File: src/rtl/shreg_pkg.sv
// shreg_pkg: shared types and constants for the multi-channel shift register
// Contents: burst FSM state enum, shift direction encodings.
package shreg_pkg;
   typedef enum logic {ST_IDLE, ST_RUN} state_t;
   localparam logic DIR_RIGHT = 1'b0;
   localparam logic DIR_LEFT  = 1'b1;
endpackage

File: src/rtl/shreg_lane.sv
// shreg_lane: one WIDTH-bit shift register lane with parallel load
// Ports: clk, rst (sync, active-high); load, d (parallel load, wins over step);
//        step (shift one position), dir (0 right / 1 left), fill (bit entering);
//        q (contents), exit_bit (bit leaving on a shift in the current direction).
module shreg_lane
   import shreg_pkg::*;
#(
   parameter int WIDTH = 8
) (
   input  logic             clk,
   input  logic             rst,
   input  logic             load,
   input  logic [WIDTH-1:0] d,
   input  logic             step,
   input  logic             dir,
   input  logic             fill,
   output logic [WIDTH-1:0] q,
   output logic             exit_bit
);
   assign exit_bit = (dir == DIR_LEFT) ? q[WIDTH-1] : q[0];
   always_ff @(posedge clk) begin
      if (rst)
         q <= '0;
      else if (load)
         q <= d;
      else if (step)
         q <= (dir == DIR_RIGHT) ? {fill, q[WIDTH-1:1]} : {q[WIDTH-2:0], fill};
   end
endmodule

File: src/rtl/multi_channel_shift_register.sv
// multi_channel_shift_register: NUM_CH independent shift lanes with cascade and burst engine
// Ports: clk, rst (sync, active-high); load/data (per-channel parallel load, channel i
//        at data[i*WIDTH +: WIDTH]); shift (single-step enables, also burst mask);
//        dir (0 right / 1 left); cascade_en, serial_in (chain fill); burst_start,
//        burst_len (clamped to WIDTH); out (contents); serial_out (last channel exit bit);
//        busy (burst running); done (one-cycle pulse at burst end).
// Option: define SHREG_ROTATE_EN to add input rotate (self-fill when cascade_en=0).
module multi_channel_shift_register
   import shreg_pkg::*;
#(
   parameter  int NUM_CH = 2,
   parameter  int WIDTH  = 8,
   localparam int CW     = $clog2(WIDTH + 1)
) (
   input  logic                    clk,
   input  logic                    rst,
   input  logic [NUM_CH-1:0]       load,
   input  logic [NUM_CH*WIDTH-1:0] data,
   input  logic [NUM_CH-1:0]       shift,
   input  logic [NUM_CH-1:0]       dir,
   input  logic                    cascade_en,
   input  logic                    serial_in,
   input  logic                    burst_start,
   input  logic [CW-1:0]           burst_len,
`ifdef SHREG_ROTATE_EN
   input  logic                    rotate,
`endif
   output logic [NUM_CH*WIDTH-1:0] out,
   output logic                    serial_out,
   output logic                    busy,
   output logic                    done
);
   state_t            state;
   logic [CW-1:0]     cnt;
   logic [CW-1:0]     len_c;
   logic [NUM_CH-1:0] mask;
   logic [NUM_CH-1:0] step;
   logic [NUM_CH-1:0] exits;
   logic [NUM_CH-1:0] fills;
   logic              rot;
`ifdef SHREG_ROTATE_EN
   assign rot = rotate;
`else
   assign rot = 1'b0;
`endif
   assign len_c      = (burst_len > CW'(WIDTH)) ? CW'(WIDTH) : burst_len;
   // the cycle that captures a burst performs no single-step shift
   assign step       = (state == ST_RUN) ? mask : (burst_start ? '0 : shift);
   assign serial_out = exits[NUM_CH-1];
   generate
      for (genvar i = 0; i < NUM_CH; i++) begin : g_ch
         if (i == 0) begin : g_head
            assign fills[i] = cascade_en ? serial_in : (rot & exits[i]);
         end else begin : g_link
            assign fills[i] = cascade_en ? exits[i-1] : (rot & exits[i]);
         end
         shreg_lane #(.WIDTH(WIDTH)) u_lane (
            .clk      (clk),
            .rst      (rst),
            .load     (load[i]),
            .d        (data[i*WIDTH +: WIDTH]),
            .step     (step[i]),
            .dir      (dir[i]),
            .fill     (fills[i]),
            .q        (out[i*WIDTH +: WIDTH]),
            .exit_bit (exits[i])
         );
      end
   endgenerate
   always_ff @(posedge clk) begin
      if (rst) begin
         state <= ST_IDLE;
         cnt   <= '0;
         mask  <= '0;
         busy  <= 1'b0;
         done  <= 1'b0;
      end else begin
         done <= 1'b0;
         if (state == ST_IDLE) begin
            if (burst_start) begin
               mask  <= shift;
               cnt   <= len_c;
               busy  <= (len_c != '0);
               done  <= (len_c == '0);
               state <= (len_c != '0) ? ST_RUN : ST_IDLE;
            end
         end else begin
            cnt <= cnt - 1'b1;
            if (cnt == CW'(1)) begin
               state <= ST_IDLE;
               busy  <= 1'b0;
               done  <= 1'b1;
            end
         end
      end
   end
endmodule

File: config.mk
export PLATFORM = asap7
export DESIGN_NAME = multi_channel_shift_register
export DESIGN_NICKNAME = d
export VERILOG_FILES = /design/src/rtl/shreg_pkg.sv /design/src/rtl/shreg_lane.sv /design/src/rtl/multi_channel_shift_register.sv
export SDC_FILE = /design/constraint.sdc
export NUM_CORES = 1
export LEC_CHECK = 0
export ABC_AREA = 0
export BUFFER_PORTS_ARGS = -buffer_cell BUFx4_ASAP7_75t_R
export CAP_MARGIN = 10
export CORE_AREA = 1.5 1.5 8.3 8.5
export CORNER = BC
export DETAILED_ROUTE_END_ITERATION = 8
export DIE_AREA = 0 0 9.8 10
export HOLD_SLACK_MARGIN = 3.0
export PLACE_DENSITY = 0.85
export SYNTH_ARGS = -nofsm -noshare
export SYNTH_HDL_FRONTEND = slang
export SYNTH_SLANG_ARGS = --single-unit
File: constraint.sdc
# times in ps, capacitances in fF
create_clock -name clk -period 190 [get_ports clk]
set_clock_uncertainty 20 [all_clocks]
set_input_delay 28.5 -clock clk [delete_from_list [all_inputs] [get_ports clk]]
set_output_delay 28.5 -clock clk [all_outputs]
set_load 1 [all_outputs]
; ---- Yosys cells after proc, flatten, opt, wreduce, memory -nomap -nowiden
; Cells that the tools add are included.
; W data, S select, Z words.
[classes]
n_addsub = 1
mul = 0
n_div = 0
order_cmp = 1
eq_ne = 2
shift = 0
muxes = 25
bitwise_logic = 1
reduce_logical = 7
[ops]
columns = cell, count
row1 = $mux W8, 6
row2 = $mux W1, 14
row3 = $mux W4, 3
row4 = $reduce_bool A2 Y1, 3
row5 = $eq A4 B1 Y1 const B, 1
row6 = $gt A4 B4 Y1 const B, 1
row7 = $logic_not A4 Y1, 1
row8 = $mux W2, 2
row9 = $reduce_and A2 Y1, 2
row10 = $reduce_bool A4 Y1, 1
row11 = $sub A4 B1 Y4 const B, 1
row12 = $ne A2 B1 Y1 const B, 1
row13 = $not A1 Y1, 1
[totals]
reg_bits = 25
latch_bits = 0
ramBits = 0
rom_bits = 0
inputBits = 31
n_memories = 0

; ---- Logic depth before layout (Yosys ltp)
; Gate-level depths: netlist of the first run.
[depth]
depth_word = 6
ltp_mapped = 7
depth_no_buf = 4

; ---- Cells and area by module
; From an unflattened synthesis of the first run, not the netlist that was laid out.
[hier_totals]
cells_unflattened = 193
area_unflattened_um2 = 24.305
[modules_own_cells]
columns = module, n_inst, cells_per_inst, area_each_um2, seq_area_each_um2
row1 = shreg_lane, 2, 66, 8.150, 2.333
row2 = multi_channel_shift_register, 1, 61, 8.004, 2.624

; ---- Worst setup path before layout of the first run
; OpenSTA, ideal clock, no wires.
[synth_timing]
path_type = register -> register
from = register state
to = register g_ch[1].u_lane.q[1]
setup_time_ps = 15.2
arrival_ps = 147.7
t_required_ps = 154.8
slack_ps = 7.1
stages_incl_launch_ff = 7
synth_period_minus_slack_ps = 182.9
cell_sequence = DFFHQNx1 > OR2x2 > OA211x2 > BUFx6f > BUFx12f > NAND2x1 > OA211x2
[synth_via]
elab_chain_len = 2
[synth_rtl]
columns = item, line_no
row1 = "start, declared", multi_channel_shift_register.sv:33  ; state_t state;
row2 = "start signal, assigned", multi_channel_shift_register.sv:85  ; state <= (len_c != '0) ? ST_RUN : ST_IDLE;
row3 = $mux W2, multi_channel_shift_register.sv:48  ; assign step = (state == ST_RUN) ? mask : (burst_start ? '0 : shift);
row4 = $reduce_bool A2 Y1 (no line), --
row5 = "end signal, assigned", shreg_lane.sv:27  ; q <= (dir == DIR_RIGHT) ? {fill, q[WIDTH-1:1]} : {q[WIDTH-2:0], fill};
row6 = "end, declared", shreg_lane.sv:17  ; output logic [WIDTH-1:0] q,
; No other way between the ends.
; A chain may end at the register's enable or synchronous reset.

; ---- Final worst setup path of the first run
[layout_timing]
from = register state
to = register g_ch[1].u_lane.q[0]
; Same word-level chain as after synthesis.

==> flow_summary.ini, run 1 <==
[pwr]
p_seq_share_pct = 44.7
p_sw_share_pct = 29.0
power.switching_uw = 157
power.internal_uw = 385
p_clk_share_pct = 22.2
leakagePower_uw = 0.0180
peakVddDrop_uv = 5550
p_per_area_nw_per_um2 = 18600
comb_power_share_pct = 33.1

[worst_setup_path]
cp_max_fo = 16
critical_path.cell_chain = BUFx6f, NAND2x1, OA211x2, AOI211x1, AO32x1
critical_path_class = flop to flop
worst_path_max_delay_cell = DFFHQNx1
arrival_ps = 193
cpPeakStageDelay_ps = 52
cp-start-kind = flop
end_kind = flop
required_ps = 200

[clocking]
cts_setup_buffers = 0
insertion_delay_ps = 38
clockRootBuffer = BUFx2
post_cts_resized = 0
clockBufferDepth = 2
cts_sinks = 25
h-tree-depth = 1
clk_transition_reported_paths_ps = 33
cts_tree = done
cts_made_buffers = 3

[drt]
ant_nets = 0
wl_m4_um = 44
drt_iter0_drc = 32
drc = 0
num_vias = 1867
routed_wl_um = 485
drtPass1Iterations = 4
m3WireLength_um = 224
wl_per_cell_um = 1.67
viasPerCell = 6.42
drt-m2-wl_um = 185

[placed_design]
place_congestion = 0.493
io_buffer_count = 49
dpl.hpwl_um = 373

[synth]
ys.flop_type = DFFHQNx1
synth_area_um2 = 23.2
synth-simple-area-share_pct = 21.6
synth-seq-cells = 25
synth-compound-area-share_pct = 32.7
synth.area.top_cells = DFFHQNx1 (31%), OA211x2 (16%), NAND2x1 (13%), AO21x1 (5.7%), INVx1 (4.7%)
syn-num-nets = 224
synth_cell_types = 28
async_flop_share_pct = 0
synthCells = 193
yosysTopAreaCell = DFFHQNx1
yosysWarnings = 1
avgSynthCellArea_um2 = 0.120
synth_adder_area_share_pct = 0
synth-seq-area-share_pct = 31.4
synth_comb_area_leader = compound AO/OA/AOI/OAI gates
synth-xor-area-share_pct = 0.691
yosys.area.top_type_share_pct = 31.4

[floorplan]
fp.dieH_um = 10
core_area_um2 = 45.6
rows = 25
die-area_um2 = 98.0
io_pins = 50
die_w_um = 9.80
start_util_pct = 50.9

[timing]
hold_violations = 0
fin_tns_setup_ps = 0
tightest_slew_ps = 52.6
rsz0062_at_grt = no
fmaxAchievable_mhz = 5450
slew_violations = 0
slew_headroom_pct = 83.6
finalCritPeriodShare_pct = 96.6
setup_viol = 0
period_needed_ps = 184

[layout]
drive_gt1_share_pct = 46.9
utilization_pct = 63.8
nets = 273
antenna_cells = 0
area_growth_pct = 25.4

[job]
drv_cap = 0

[hold_path]
hold_class = input port to flop

[grt]
grt_first_pass_wirelength_um = 789
grt_pass1_vias = 1830
grt_max_degree = 19
grt_overflow = 0
track_usage_pct = 6.10

[status]
status = complete, no violations
worst max-delay path: cells and delay by family, from the launching register on:
| family | cells | cell delay, ps |
|---|---|---|
| compound gates | 3 | 75 |
| simple gates | 1 | 7 |
| buf+inv | 1 | 21 |
| flops | 1 | 52 |
Yosys cell counts, drive strengths merged (2+ instances only):
library cell	instances
AOI21	2
OA22	2
DFFHQN	25
BUF	15
INV	27
OAI21	2
OA21	8
NOR2	6
AO21	17
NAND2	35
OA211	31
OR2	3
AO32	3
AND3	10
path summary, 6_finish.rpt:
path	cells past startpoint	endpoint	start	slack, ps
max reg2reg	5	g_ch[1].u_lane.q[0]$_SDFFE_PP0P_	state$_SDFF_PP0_	6
min	4	g_ch[1].u_lane.q[0]$_SDFFE_PP0P_	data[8]	3
min reg2reg	2	busy$_SDFFE_PP0P_	busy$_SDFFE_PP0P_	36
max	5	g_ch[1].u_lane.q[0]$_SDFFE_PP0P_	state$_SDFF_PP0_	6
per-layer routing:
layer / GRT usage [%] / part of all wire (%)
M2: 13.3 / 38
M3: 11.5 / 46
M4: 1.51 / 9.1
M5: 3.45 / 6.6
M6: 0 / 0
M7: 0 / 0
power by group through the flow:
stage	Combinational [uW]	Clock (uW)	Sequential, uW
final	180	120	242
after floorplan	133	0	247
after global placement	175	0	249
after detailed placement	176	0	249
after global routing	187	126	244
after CTS	180	120	242
registers in the layout, indices dropped and copies added (netlist names):
register,flops
g_ch.u_lane.q,16
cnt,4
mask,2
busy,1
done,1
state,1
final cells by class:
| type | count | area (um2) |
|---|---|---|
| fill | 250 | 16.5 |
| multi-input combinational | 126 | 12.7 |
| sequential | 25 | 7.29 |
| timing repair buffer | 59 | 5.83 |
| tap | 50 | 1.46 |
| inverter | 27 | 1.31 |
| clock buffer | 4 | 0.452 |
kinds of logic after synthesis:
group / after synthesis
compound gates: 68
xor+xnor: 1
buf+inv: 42
flops: 25
simple gates: 57
timing repair:
item	CTS	global route
hold endpoints to repair	6	0
setup endpoints to repair	0	0
hold buffers	7	0
cell usage in the layout (no fill, tap or decap):
cell and instances:
AND2x2 1, AND3x1 10, AO21x1 15, AO21x2 2, AO221x1 1, AO32x1 3, AOI211x1 1, AOI21x1 2
AOI221x1 1, BUFx12 1, BUFx2 10, BUFx3 2, BUFx4 49, BUFx6f 1, DFFHQNx1 25, INVx1 25
INVx5 1, INVx6 1, NAND2x1 35, NOR2x1 6, OA211x2 31, OA21x2 8, OA22x2 2, OAI21x1 2
OR2x2 3, OR3x1 1, OR4x1 1, XOR2x2 1
through the flow:
step	power, uW	std cells	instance area [um2]	setup WS (ps)	hold slack [ps]
after floorplan	381	193	23.2	7.12	19.6
after global placement	424	280	28.1	8.22	26.2
after detailed placement	425	280	28.1	5.80	26.0
after CTS	543	291	29.1	6.30	3.25
after global routing	557	291	29.1	0.408	3.02
final	542	291	29.1	6.42	3.17
Note: power is estimated with default switching activity, not from simulation.
==> run 2, diff against run 1 <==
PLACE_DENSITY = 0.77   (was 0.85)
==> flow_summary.ini, run 2 (synthesis results as in run 1) <==
[placed_design]
place_congestion = 0.514
dpl.hpwl_um = 376
io_buffer_count = 49

[worst_setup_path]
critical_path.cell_chain = OR2x2, OA211x2, NAND2x1, OA211x2
ff2ff_setup_slack_ps = 6
cp_max_fo = 15
r2r_start = state$_SDFF_PP0_
worst_path_max_delay_cell = DFFHQNx2
cpMostUsedCell = OA211x2
end_kind = flop
critical_path_class = flop to flop
critical_path.top_delay_family = compound AO/OA/AOI/OAI gates
path_buf_inv = 0
r2r_cells = 4
cpPeakStageDelay_ps = 56
cp-start-kind = flop
required_ps = 199
r2r-end = g_ch[0].u_lane.q[6]$_SDFFE_PP0P_
arrival_ps = 194

[pwr]
p_per_area_nw_per_um2 = 19600
leakagePower_uw = 0.0186
power.internal_uw = 422
comb_power_share_pct = 31.2
p_sw_share_pct = 27.6
p_clk_share_pct = 27.1
peakVddDrop_uv = 5790
power.switching_uw = 161
p_seq_share_pct = 41.6

[hold_path]
hold_class = input port to flop
holdPathStages = 3
hold_path_end = g_ch[0].u_lane.q[7]$_SDFFE_PP0P_
hp-start = data[7]

[timing]
period_needed_ps = 184
slew_violations = 0
hold_violations = 0
finalCritPeriodShare_pct = 97.0
fmaxAchievable_mhz = 5430
fin_tns_setup_ps = 0
setup_viol = 0
slew_headroom_pct = 82.0
rsz0062_at_grt = no
tightest_slew_ps = 57.5

[drt]
drc = 0
viasPerCell = 6.35
wl_per_cell_um = 1.66
drt_iter0_drc = 50
num_vias = 1887
routed_wl_um = 494
drtPass1Iterations = 2
ant_nets = 0

[clocking]
clockRootBuffer = BUFx2
insertion_delay_ps = 39
clockBufferDepth = 2
cts_sinks = 25
cts_made_buffers = 3
h-tree-depth = 1
clk_transition_reported_paths_ps = 35
cts_tree = done

[floorplan]
io_pins = 50
start_util_pct = 50.9
rows = 25
die_w_um = 9.80
fp.dieH_um = 10
die-area_um2 = 98.0
core_area_um2 = 45.6

[layout]
antenna_cells = 0
drive_gt1_share_pct = 48.6
area_growth_pct = 28.2
largest_reg_flops = 16
final_common_cell = BUFx4
nets = 279
fillers = 246
utilization_pct = 65.3
final_cell_mix = BUFx4 (49), NAND2x1 (35), OA211x2 (31)
reg_top3 = g_ch.u_lane.q (16), cnt (4), mask (2)
top_register = g_ch.u_lane.q

[grt]
track_usage_pct = 6.15
grt_overflow = 0
grt_first_pass_wirelength_um = 808
grt_pass1_vias = 1774
grt_max_degree = 19

[status]
status = complete, no violations

[job]
drv_cap = 0
## run 2: timing repair
| action | 4_1_cts | 5_1_grt |
|---|---|---|
| hold buffers | 9 | 0 |
| setup endpoints to repair | 0 | 4 |
| setup buffers | 0 | 0 |
| hold endpoints to repair | 7 | 0 |
| resized for setup | 0 | 1 |
## run 2: routing by layer
metal | track usage (%) | routed length, um | vias to the layer above
M7 | 0 | 0 | -
M6 | 0 | 0 | 0
M4 | 2.00 | 38 | 35
M5 | 2.80 | 32 | 0
M3 | 11.9 | 233 | 104
M2 | 13.2 | 189 | 979
M1 | - | - | 769
## run 2: worst reg2reg max path, stage delays in order, from the launching register on
cell      delay (ps)
DFFHQNx2          56
OR2x2             20
OA211x2           43
NAND2x1           16
OA211x2           21
## run 2: area by class of cell
cell class	instances	area [um2]	share of cell area [%]
clock buffers	4	0.656	2.21
flip-flops and latches	25	7.30	24.6
inverters	27	1.31	4.41
well taps	50	1.46	4.90
multi-input cells	126	12.7	42.8
repair buffers	65	6.27	21.1
## run 2: per-stage QoR
step / hold slack (ps) / area [um2] / setup slack, ps / std cells / total power (uW)
6_report: 3.87 / 29.7 / 5.72 / 297 / 584
5_1_grt: 3.17 / 29.7 / 0.0263 / 297 / 598
2_1_floorplan: 19.6 / 23.2 / 7.12 / 193 / 381
3_3_place_gp: 25.1 / 28.4 / 7.83 / 284 / 427
3_5_place_dp: 25.5 / 28.4 / 5.41 / 284 / 427
4_1_cts: 3.82 / 29.7 / 5.58 / 297 / 585
## run 2: worst max-delay path by stage
stage	startpoint	to	depth (start not counted)
2_1_floorplan	state$_SDFF_PP0_	g_ch[1].u_lane.q[1]$_SDFFE_PP0P_	6
3_3_place_gp	state$_SDFF_PP0_	g_ch[1].u_lane.q[0]$_SDFFE_PP0P_	4
3_5_place_dp	state$_SDFF_PP0_	g_ch[1].u_lane.q[0]$_SDFFE_PP0P_	4
4_1_cts	state$_SDFF_PP0_	g_ch[1].u_lane.q[0]$_SDFFE_PP0P_	4
5_1_grt	state$_SDFF_PP0_	g_ch[0].u_lane.q[3]$_SDFFE_PP0P_	4
6_report	state$_SDFF_PP0_	g_ch[0].u_lane.q[6]$_SDFFE_PP0P_	4
## run 2: power groups by stage
stage,Sequential [uW],Combinational (uW),Clock [uW]
5_1_grt,244,191,163
2_1_floorplan,247,133,0
4_1_cts,243,183,160
3_3_place_gp,250,177,0
6_report,243,182,158
3_5_place_dp,250,178,0
